### src/rtl/ula_pkg.sv
// ula_pkg: types and constants shared by the ULA datapath and its command sequencer.
//   ula_op_e        ULA operation select (3 bits)
//   seq_state_e     sequencer FSM states
//   DIV_ZERO_RESULT result returned when a divide by zero is trapped
package ula_pkg;

    typedef enum logic [2:0] {
        ULA_ADD,
        ULA_SUB,
        ULA_MUL,
        ULA_DIV,
        ULA_AND,
        ULA_OR,
        ULA_NOT,
        ULA_PASSB
    } ula_op_e;

    typedef enum logic [1:0] {
        IDLE,
        WAIT,
        DONE
    } seq_state_e;

    localparam logic [7:0] DIV_ZERO_RESULT = 8'hFF;

endpackage

### src/rtl/ula_sequencer.sv
// ula_sequencer: command front-end for the ULA datapath.
// Accepts one operation at a time over cmd_valid/cmd_ready, drives the ULA operand and
// control inputs, holds them for ALU_LAT edges, captures alu_c and returns it with zero
// and error flags over rsp_valid/rsp_ready. Divide by zero is trapped without waiting
// on the ULA.
// Ports:
//   clk, rst                 clock, asynchronous active-high reset
//   cmd_valid/cmd_ready      command handshake
//   cmd_op/shift/a/b         command fields
//   alu_a/b/op/shift         registered ULA drive
//   alu_c                    ULA result
//   rsp_valid/rsp_ready      response handshake
//   rsp_data/zero/err        captured result and flags
//   busy                     FSM not idle
//   op_count                 completed responses, wrapping
module ula_sequencer
    import ula_pkg::*;
#(
    parameter int unsigned DATA_W  = 8,
    parameter int unsigned ALU_LAT = 1,
    parameter int unsigned CNT_W   = 16
) (
    input  logic              clk,
    input  logic              rst,
    input  logic              cmd_valid,
    output logic              cmd_ready,
    input  ula_op_e           cmd_op,
    input  logic              cmd_shift,
    input  logic [DATA_W-1:0] cmd_a,
    input  logic [DATA_W-1:0] cmd_b,
    output logic [DATA_W-1:0] alu_a,
    output logic [DATA_W-1:0] alu_b,
    output ula_op_e           alu_op,
    output logic              alu_shift,
    input  logic [DATA_W-1:0] alu_c,
    output logic              rsp_valid,
    input  logic              rsp_ready,
    output logic [DATA_W-1:0] rsp_data,
    output logic              rsp_zero,
    output logic              rsp_err,
    output logic              busy,
    output logic [CNT_W-1:0]  op_count
);

    localparam logic [2:0] LatInit = 3'(ALU_LAT);

    seq_state_e        state_q, state_d;
    logic [2:0]        lat_cnt_q, lat_cnt_d;
    logic [DATA_W-1:0] alu_a_q, alu_a_d;
    logic [DATA_W-1:0] alu_b_q, alu_b_d;
    ula_op_e           alu_op_q, alu_op_d;
    logic              alu_shift_q, alu_shift_d;
    logic [DATA_W-1:0] rsp_data_q, rsp_data_d;
    logic              rsp_zero_q, rsp_zero_d;
    logic              rsp_err_q, rsp_err_d;
    logic [CNT_W-1:0]  op_count_q, op_count_d;

    always_ff @(posedge clk or posedge rst) begin
        if (rst) begin
            state_q     <= IDLE;
            lat_cnt_q   <= '0;
            alu_a_q     <= '0;
            alu_b_q     <= '0;
            alu_op_q    <= ULA_ADD;
            alu_shift_q <= 1'b0;
            rsp_data_q  <= '0;
            rsp_zero_q  <= 1'b0;
            rsp_err_q   <= 1'b0;
            op_count_q  <= '0;
        end else begin
            state_q     <= state_d;
            lat_cnt_q   <= lat_cnt_d;
            alu_a_q     <= alu_a_d;
            alu_b_q     <= alu_b_d;
            alu_op_q    <= alu_op_d;
            alu_shift_q <= alu_shift_d;
            rsp_data_q  <= rsp_data_d;
            rsp_zero_q  <= rsp_zero_d;
            rsp_err_q   <= rsp_err_d;
            op_count_q  <= op_count_d;
        end
    end

    always_comb begin
        state_d     = state_q;
        lat_cnt_d   = lat_cnt_q;
        alu_a_d     = alu_a_q;
        alu_b_d     = alu_b_q;
        alu_op_d    = alu_op_q;
        alu_shift_d = alu_shift_q;
        rsp_data_d  = rsp_data_q;
        rsp_zero_d  = rsp_zero_q;
        rsp_err_d   = rsp_err_q;
        op_count_d  = op_count_q;

        unique case (state_q)
            IDLE: begin
                if (cmd_valid) begin
                    // Operands are latched even for a trapped divide so alu_* always
                    // reflect the last accepted command.
                    alu_a_d     = cmd_a;
                    alu_b_d     = cmd_b;
                    alu_op_d    = cmd_op;
                    alu_shift_d = cmd_shift;
                    if (cmd_op == ULA_DIV && cmd_b == '0) begin
                        rsp_data_d = DATA_W'(DIV_ZERO_RESULT);
                        rsp_zero_d = 1'b0;
                        rsp_err_d  = 1'b1;
                        state_d    = DONE;
                    end else begin
                        lat_cnt_d = LatInit;
                        state_d   = WAIT;
                    end
                end
            end
            WAIT: begin
                if (lat_cnt_q != 3'd0) begin
                    lat_cnt_d = lat_cnt_q - 3'd1;
                end else begin
                    rsp_data_d = alu_c;
                    rsp_zero_d = (alu_c == '0);
                    rsp_err_d  = 1'b0;
                    state_d    = DONE;
                end
            end
            DONE: begin
                if (rsp_ready) begin
                    op_count_d = op_count_q + CNT_W'(1);
                    state_d    = IDLE;
                end
            end
            default: state_d = IDLE;
        endcase
    end

    assign cmd_ready = (state_q == IDLE);
    assign busy      = (state_q != IDLE);
    assign rsp_valid = (state_q == DONE);
    assign alu_a     = alu_a_q;
    assign alu_b     = alu_b_q;
    assign alu_op    = alu_op_q;
    assign alu_shift = alu_shift_q;
    assign rsp_data  = rsp_data_q;
    assign rsp_zero  = rsp_zero_q;
    assign rsp_err   = rsp_err_q;
    assign op_count  = op_count_q;

endmodule

### config.mk
export PLATFORM = asap7
export DESIGN_NAME = ula_sequencer
export DESIGN_NICKNAME = d
export VERILOG_FILES = /design/src/rtl/ula_pkg.sv /design/src/rtl/ula_sequencer.sv
export SDC_FILE = /design/constraint.sdc
export NUM_CORES = 1
export LEC_CHECK = 0
export ABC_AREA = 0
export BUFFER_PORTS_ARGS = -buffer_cell BUFx2_ASAP7_75t_R
export CAP_MARGIN = 20
export CORE_MARGIN = 1
export CORE_UTILIZATION = 53
export CORNER = WC
export CTS_CLUSTER_DIAMETER = 50
export DETAILED_ROUTE_END_ITERATION = 8
export PLACE_DENSITY = 0.87
export SYNTH_ARGS = -nofsm -noshare
export SYNTH_HDL_FRONTEND = slang
export SYNTH_SLANG_ARGS = --single-unit
### constraint.sdc
# times in ps, capacitances in fF
create_clock -name clk -period 460 [get_ports clk]
set_input_delay 23 -clock clk [delete_from_list [all_inputs] [get_ports clk]]
set_output_delay 23 -clock clk [all_outputs]
set_load 2 [all_outputs]
==> impl_metrics.csv, run 1 <==
group,metric,value,unit
final_layout,final_core_util,78.30,%
sta,final_max_slew_viol_count,0,
yosys,netlist_area,35.27,sq um
final_layout,final_common_cell,"BUFx2",
global_routing,grt_pass1_vias,2730,
run,maxCapViolations,0,
place,gp_congestion,0.5312,
yosys,ys_types,22,
sta,fin_crit,445.4,ps
critical_path,startpoint_type,"flop",
route,drt_first_iter_violations,71,
sta,rsz0062_at_grt,"false",
critical_path,worst_r2r_path_depth,7,
place,dp_hpwl,533.6,microns
sta,tightest_slew,262.9,ps
worst_hold_path,worstHoldStart,"cmd_shift",
route,routed-via-count,2831,
clock_tree,h-tree-depth,2,
sta,clock_skew,9.902,ps
clock_tree,numCtsBuffers,5,
global_routing,grt_max_degree,41,
critical_path,path_class,"reg -> reg",
global_routing,grt_pass1_wl,1249,microns
critical_path,slowest_stage,"DFFASRHQNx1",
clock_tree,clock_sinks,51,
worst_hold_path,hp-class,"in -> reg",
place,place_inst,424,
critical_path,r2r_setup_slack,15,ps
clock_tree,clock_path_buffers,2,
yosys,synth-main-ff-cell,"DFFASRHQNx1",
pwr,p_leak,0.4497,uW
yosys,ys_seq_elements,51,
global_routing,track_usage,9.528,%
final_layout,layout_common_cells,"BUFx2 (151), INVx1 (53), DFFASRHQNx1 (51), TIEHIx1 (51), OA21x2 (33)",
sta,final.setup.tns,0,ps
sta,max_freq,2.245,GHz
route,drt_pass1_iterations,2,
place,io_buffers,80,
final_layout,insertedDiodeCount,0,
place,dpl-instance-area,44.63,sq um
floorplan,dieArea,103.2,sq um
sta,finalSetupViolations,0,
route,drt-total-wl,757,microns
critical_path,r2r_end,"rsp_zero",
floorplan,ios,81,
yosys,synth_warnings,1,
yosys,ys_seq_area_share,54.82,%
critical_path,r2r_start,"state_q[0]",
critical_path,crit_buf_inv,2,
final_layout,stdcell_count,491,
sta,hold_viol_final,0,
global_routing,gr-total-overflow,0,
critical_path,crit_path_frequent_cell,"BUFx2",
worst_hold_path,min_to,"alu_shift",
clock_tree,root_buffer,"BUFx2",
floorplan,start_util,55.61,%
status,outcome,"finished clean",
route,wl_per_cell,1.542,microns
final_layout,final_area,49.66,sq um
pwr,p_per_area,9253,nW/um^2
critical_path,cp_max_fo,7,
floorplan,die_w,10.16,microns
critical_path,cp-end-kind,"flop",
floorplan,rows,29,
floorplan,die_y,10.16,microns
critical_path,worstPathCellList,"BUFx2, NAND3x1, OR5x1, OA21x2, OR4x1, OAI21x1, BUFx2",
final_layout,syn2layout_area_growth,40.80,%
route,via_per_inst,5.766,
worst_hold_path,min_path_cells,4,
clock_tree,clk_pin_slew,71,ps
route,drcViolationCount,0,
yosys,syn-mean-instance-area,0.1476,sq um
yosys,syn_inst,239,
yosys,ys_async_sr_fraction,100.0,%
final_layout,drive_gt1_share,47.34,%
pwr,ir_worst_vdd,2.497,mV
route,ant_nets,0,
floorplan,fp.coreArea,63.42,sq um
sta,period_share,96.82,%
critical_path,worst_ep_required_time,530,ps
sta,slew_headroom,17.86,%
critical_path,arrival,515,ps
critical_path,cp_top_family,"simple AND/OR/NAND/NOR gates",
clock_tree,clk_latency,87,ps
final_layout,nNetsFinal,464,
clock_tree,cts_tree,"built",
clock_tree,ctsResizeCount,0,
critical_path,critPathMaxStageDelay,102,ps
-- worst register-to-register path: stages (launching register included) --
cell and delay, ps:
DFFASRHQNx1 102, BUFx2 47, NAND3x1 22, OR5x1 86, OA21x2 57, OR4x1 67, OAI21x1 14, BUFx2 32
-- kinds of logic after synthesis --
kind of cell,count (synthesis),synth area share (%)
xor gates and xnor gates,11,5.126
other,1,0.1240
and+or+nand+nor,65,17.16
DFF,51,54.82
AOI/OAI and AO/OA,45,13.19
buffers and inverters,66,9.591
-- through the flow --
step	power, uW	hold slack (ps)	worst slack [ps]
final	459.5	7.705	14.62
after global routing	477.4	1.095	2.294
after CTS	454.7	4.512	5.030
after detailed placement	400.9	62.83	36.31
after global placement	395.7	61.48	42.02
after floorplan	341.7	34.93	27.26
-- layer usage --
metal | vias to the layer above | track usage (%) | routed length (microns)
M5 | 0 | 3.317 | 34
M1 | 1074 | - | -
M4 | 40 | 3.747 | 94
M2 | 1505 | 20.75 | 255
M3 | 212 | 19.07 | 372
M7 | - | 0 | 0
M6 | 0 | 0 | 0
-- how the worst max path moves through the flow --
stage                   end  startpoint  cells past startpoint  slack, ps
2_1_floorplan   op_count[8]  state_q[0]                      8         27
3_3_place_gp       rsp_zero  state_q[0]                      6         42
3_5_place_dp       rsp_zero  state_q[0]                      6         36
4_1_cts            rsp_zero  state_q[0]                      7          5
5_1_grt        op_count[15]  state_q[0]                      6          2
6_report           rsp_zero  state_q[0]                      7         15
-- state kept, by name, indices dropped and copies added, names as in the netlist --
signal and flops:
alu_a 8, alu_b 8, alu_op 3, alu_shift 1
lat_cnt_q 3, op_count 16, rsp_data 8, rsp_err 1
rsp_zero 1, state_q 2
-- timing repair --
| item | 4_1_cts | 5_1_grt |
|---|---|---|
| hold endpoints to repair | 55 | 1 |
| setup buffers | 0 | 4 |
| endpoints found under the setup margin | 0 | 1 |
| hold buffers | 54 | 1 |
-- layout make-up --
type | instances | area (sq um)
tap | 58 | 1.691
fill | 308 | 13.76
sequential | 51 | 19.33
clock buffer | 7 | 0.6124
multi-input combinational | 121 | 12.51
inverter | 55 | 2.435
timing repair buffer | 147 | 10.75
tie | 51 | 2.231
clock inverter | 1 | 0.1021
-- cells in the mapped netlist, types with 2 or more instances --
cell type,instances,area [sq um]
BUFx2,8,0.5832
BUFx6f,2,0.2916
NAND3x1,2,0.3208
DFFASRHQNx1,51,19.33
OAI21x1,7,0.8165
OR5x1,2,0.2333
OR4x1,11,1.123
INVx1,54,2.362
AND2x2,5,0.4374
XNOR2x2,8,1.283
OA21x2,33,3.368
OR2x2,2,0.1750
AO21x1,4,0.3499
NAND2x1,22,1.925
OR3x1,18,1.575
NOR2x1,2,0.1750
XNOR2x1,3,0.5249
-- power breakdown --
part | internal [uW] | switching [uW]
clock network | 17.4 | 31.8
registers | 157 | 26.8
logic | 114 | 112
total | 289 | 170
Note: power is estimated with default switching activity, not from simulation.
==> inputs of run 2 (changes only) <==
- GPL_TIMING_DRIVEN: default -> 0
- clock period: 460 -> 425 ps (I/O delays scaled with it)
==> impl_metrics.csv, run 2 (same netlist as run 1, synthesis figures left out) <==
group,metric,value,unit
final_layout,layout_common_cells,"BUFx2 (157), INVx1 (53), DFFASRHQNx1 (51), TIEHIx1 (51), OA21x2 (33)",
clock_tree,cts_tree,"built",
sta,layout_setup_ws,7.900,ps
final_layout,final_core_util,81.03,%
clock_tree,h-tree-depth,2,
route,ant_nets,0,
sta,clock_skew,9.006,ps
pwr,power_switching,186.2,uW
sta,hold_viol_final,0,
place,pre_cts_ws,-19.68,ps
pwr,ir_worst_vdd,2.686,mV
route,drt-total-wl,772,microns
sta,fin_crit,417.1,ps
final_layout,insertedDiodeCount,0,
critical_path,startpoint_type,"flop",
status,outcome,"finished clean",
critical_path,r2r_setup_slack,8,ps
sta,max_freq,2.398,GHz
floorplan,dieArea,103.2,sq um
run,maxCapViolations,0,
route,drt_first_iter_violations,41,
critical_path,path_class,"reg -> reg",
final_layout,syn2layout_area_growth,45.72,%
critical_path,arrival,472,ps
floorplan,start_util,55.61,%
floorplan,ios,81,
place,dp_hpwl,519.5,microns
floorplan,rows,29,
final_layout,drive_gt1_share,48.88,%
pwr,power_frac_seq,38.7,%
route,drcViolationCount,0,
sta,period_share,98.14,%
final_layout,largest_register_ffs,16,
pwr,p_total,515.3,uW
route,drt_pass1_iterations,3,
sta,rsz0062_at_grt,"false",
clock_tree,clock_path_buffers,2,
floorplan,fp.coreArea,63.42,sq um
final_layout,nNetsFinal,478,
clock_tree,clock_sinks,51,
global_routing,grt_pass1_wl,1260,microns
critical_path,cp-end-kind,"flop",
sta,final.setup.tns,0,ps
pwr,clock_power_share,10.8,%
clock_tree,clk_pin_slew,62,ps
sta,final_max_slew_viol_count,0,
final_layout,final_common_cell,"BUFx2",
pwr,internal_power,328.7,uW
sta,slew_headroom,72.99,%
place,io_buffers,80,
worst_hold_path,hp-class,"in -> reg",
critical_path,worst_ep_required_time,480,ps
sta,finalSetupViolations,0,
sta,fin_hold_ws,3.028,ps
global_routing,grt_pass1_vias,2797,
global_routing,grt_max_degree,21,
pwr,p_leak,0.4857,uW
pwr,swShare,36.12,%
sta,tightest_slew,86.43,ps
pwr,p_comb_share,50.5,%
clock_tree,root_buffer,"BUFx2",
critical_path,cp_max_fo,5,
floorplan,die_y,10.16,microns
clock_tree,clk_latency,84,ps
global_routing,track_usage,9.595,%
route,routed-via-count,2895,
place,gp_congestion,0.5352,
route,via_per_inst,5.744,
global_routing,gr-total-overflow,0,
floorplan,die_w,10.16,microns
clock_tree,numCtsBuffers,5,
pwr,p_per_area,10030,nW/um^2
route,wl_per_cell,1.532,microns
## run 2: changes by cell type in the layout (fill, tap and decap cells not counted), sizes merged
cell,change
BUF,+14
INV,-1
## run 2: final cells by class
cell class / instances / area, sq um
plain buffers: 10 / 0.8894
clock buffers: 7 / 0.7436
fillers: 302 / 12.03
inverters: 55 / 2.464
multi-input cells: 121 / 12.51
flip-flops and latches: 51 / 19.33
well taps: 58 / 1.691
tie cells: 51 / 2.231
repair buffers: 151 / 11.53
## run 2: path summary, 6_finish.rpt
check | cells after the start | start | to
worst min register to register | 1 | rsp_zero | rsp_zero
max in group asynchronous | 6 | rst | state_q[0]
min in group asynchronous | 5 | rst | lat_cnt_q[2]
worst min-delay path | 5 | alu_c[5] | rsp_zero
worst max register to register | 7 | state_q[0] | rsp_zero
worst max-delay path | 7 | state_q[0] | rsp_zero
## run 2: worst max-delay path, stage by stage, from the launching register on
cell	delay [ps]
DFFASRHQNx1	99
BUFx6f	34
BUFx6f	25
NAND3x1	24
OR5x1	77
OA21x2	50
OR4x1	65
OAI21x1	14
## run 2: timing repair
| item | CTS | global route |
|---|---|---|
| setup endpoints to repair | 8 | 11 |
| hold buffers | 55 | 0 |
| resized for setup | 2 | 0 |
| pin swaps | 6 | 3 |
| setup buffers | 11 | 3 |
| endpoints found under the hold margin | 43 | 0 |
## run 2: power by group through the flow
stage	registers [uW]	logic [uW]	clock network, uW
after detailed placement	203	236	0
after CTS	200	256	55.9
after floorplan	199	171	0
after global placement	202	232	0
after global routing	202	272	58.5
final	199	260	55.8
## run 2: metal layers
metal	up-vias	wire length, microns	GRT usage, %
M4	42	96	3.908
M7	-	0	0
M2	1546	246	18.99
M6	0	0	0
M3	205	388	20.56
M1	1102	-	-
M5	0	40	3.442
## run 2: stage by stage
stage | std cells | instance area [sq um]
2_1_floorplan | 289 | 37.47
3_3_place_gp | 427 | 44.99
3_5_place_dp | 429 | 45.50
4_1_cts | 502 | 51.26
5_1_grt | 504 | 51.39
6_report | 504 | 51.39
==> inputs of run 3 (changes only) <==
- CORE_MARGIN: 1 -> 0.5
==> impl_metrics.csv, run 3 (same netlist as run 1, synthesis figures left out) <==
group,metric,value,unit
pwr,p_per_area,9978,nW/um^2
sta,final_max_slew_viol_count,0,
route,drt_pass1_iterations,4,
final_layout,seq_area,19.33,sq um
floorplan,dieArea,83.85,sq um
critical_path,r2r_setup_slack,6,ps
final_layout,layout_common_cells,"BUFx2 (153), INVx1 (53), DFFASRHQNx1 (51), TIEHIx1 (51), OA21x2 (33)",
worst_hold_path,hp-class,"in -> reg",
critical_path,path_class,"reg -> reg",
status,outcome,"finished clean",
final_layout,multiInputGateArea,12.64,sq um
sta,rsz0062_at_grt,"false",
critical_path,worst_ep_required_time,508,ps
global_routing,use_m2,22.44,%
final_layout,drive_gt1_share,48.87,%
critical_path,worstPathCellList,"BUFx6f, BUFx3, NAND3x2, OR5x1, OA21x2, BUFx6f, OR3x1, OA21x2",
pwr,p_comb_share,50.3,%
route,wl_per_cell,1.407,microns
sta,fin_crit,418.6,ps
floorplan,start_util,53.76,%
sta,final.setup.tns,0,ps
sta,max_freq,2.389,GHz
clock_tree,h-tree-depth,2,
pwr,p_leak,0.4847,uW
clock_tree,clk_pin_slew,66,ps
critical_path,startpoint_type,"flop",
floorplan,die_y,9.157,microns
final_layout,largest_register_ffs,16,
place,gp_congestion,0.5214,
final_layout,nNetsFinal,475,
floorplan,fp.coreArea,65.61,sq um
clock_tree,root_buffer,"BUFx2",
pwr,internal_power,326.7,uW
clock_tree,cts_tree,"built",
place,io_buffers,80,
clock_tree,clock_sinks,51,
route,ant_nets,0,
pwr,ir_worst_vdd,2.892,mV
worst_hold_path,min_path_cells,5,
route,via_per_inst,5.633,
route,drcViolationCount,0,
final_layout,insertedDiodeCount,0,
place,place_inst,432,
clock_tree,clk_latency,85,ps
global_routing,grt_pass1_wl,1183,microns
floorplan,ios,81,
clock_tree,clock_path_buffers,2,
final_layout,stdcell_count,504,
sta,clock_skew,9.723,ps
pwr,clock_power_share,11.0,%
critical_path,slowest_stage,"DFFASRHQNx1",
worst_hold_path,worstHoldStart,"alu_c[1]",
place,pre_cts_ws,-20.27,ps
global_routing,m4_usage,3.695,%
critical_path,arrival,502,ps
global_routing,use_m3,22.41,%
global_routing,gr-total-overflow,0,
final_layout,final_common_cell,"BUFx2",
sta,finalSetupViolations,0,
route,routed-via-count,2839,
floorplan,rows,30,
critical_path,cp-end-kind,"flop",
pwr,power_switching,186.1,uW
sta,period_share,98.49,%
final_layout,syn2layout_area_growth,45.85,%
place,dp_hpwl,478.6,microns
sta,slew_headroom,72.96,%
global_routing,grt_max_degree,20,
run,maxCapViolations,0,
global_routing,grt_pass1_vias,2777,
global_routing,grt-busiest-layer,"M2",
sta,layout_setup_ws,6.399,ps
clock_tree,numCtsBuffers,5,
sta,hold_viol_final,0,
global_routing,track_usage,10.54,%
critical_path,critPathMaxStageDelay,100,ps
sta,tightest_slew,86.52,ps
route,drt_first_iter_violations,53,
worst_hold_path,min_to,"rsp_zero",
pwr,swShare,36.26,%
route,drt-total-wl,709,microns
critical_path,worst_r2r_path_depth,8,
critical_path,cp_max_fo,6,
floorplan,die_w,9.157,microns
critical_path,r2r_start,"state_q[0]",
critical_path,r2r_end,"rsp_data[5]",
final_layout,fillers,286,
pwr,power_frac_seq,38.7,%
-- run 3: worst max-delay path, delay by kind of cell, from the launching register on --
kind,cells,cell delay (ps)
and+or+nand+nor,3,141
DFF,1,100
AOI/OAI and AO/OA,2,80
buffers and inverters,3,96
-- run 3: power groups by stage --
| stage | registers (uW) | logic [uW] | clock network [uW] |
|---|---|---|---|
| after floorplan | 199 | 171 | 0 |
| after global placement | 202 | 231 | 0 |
| after detailed placement | 202 | 234 | 0 |
| after CTS | 199 | 250 | 57.9 |
| after global routing | 201 | 269 | 60.3 |
| final | 199 | 258 | 56.6 |
-- run 3: worst max path at each step --
stage          slack (ps)  startpoint  cells after the start            to
6_report                6  state_q[0]                      8   rsp_data[5]
5_1_grt              0.01  state_q[0]                      8   rsp_data[7]
4_1_cts               -10  state_q[0]                      8   op_count[8]
3_5_place_dp          -20  state_q[0]                      8  op_count[13]
3_3_place_gp          -18  state_q[0]                      8  op_count[13]
2_1_floorplan          -7  state_q[0]                      8  op_count[13]
-- run 3: area by class of cell --
type                    count  share of cell area, %
plain buffers              10                  1.729
clock buffers               7                  1.389
clock inverters             1                 0.1701
inverters                  55                  4.790
multi-input cells         121                  24.57
flip-flops and latches     51                  37.59
well taps                  60                  3.401
tie cells                  51                  4.337
repair buffers            148                  22.02
-- run 3: routing by layer --
| layer | wire length [microns] | vias to the layer above |
|---|---|---|
| M1 | - | 1094 |
| M2 | 237 | 1497 |
| M3 | 373 | 203 |
| M4 | 71 | 45 |
| M5 | 28 | 0 |
| M6 | 0 | 0 |
| M7 | 0 | - |
-- run 3: per-stage QoR --
step	hold WS [ps]	utilization, %	total power, uW	area (sq um)
after floorplan	33.18	-	370.2	37.47
after global placement	59.16	68.67	432.8	45.05
after detailed placement	47.78	69.49	436.7	45.59
after CTS	1.032	77.78	506.2	51.03
after global routing	0.2119	78.40	531.2	51.44
final	5.594	78.40	513.2	51.44
-- run 3: repair_timing --
item                                    4_1_cts  5_1_grt
hold endpoints to repair                     51        0
endpoints found under the setup margin        8       19
setup buffers                                 7        4
resized for setup                             2        1
hold buffers                                 54        0
pin swaps                                     7        4
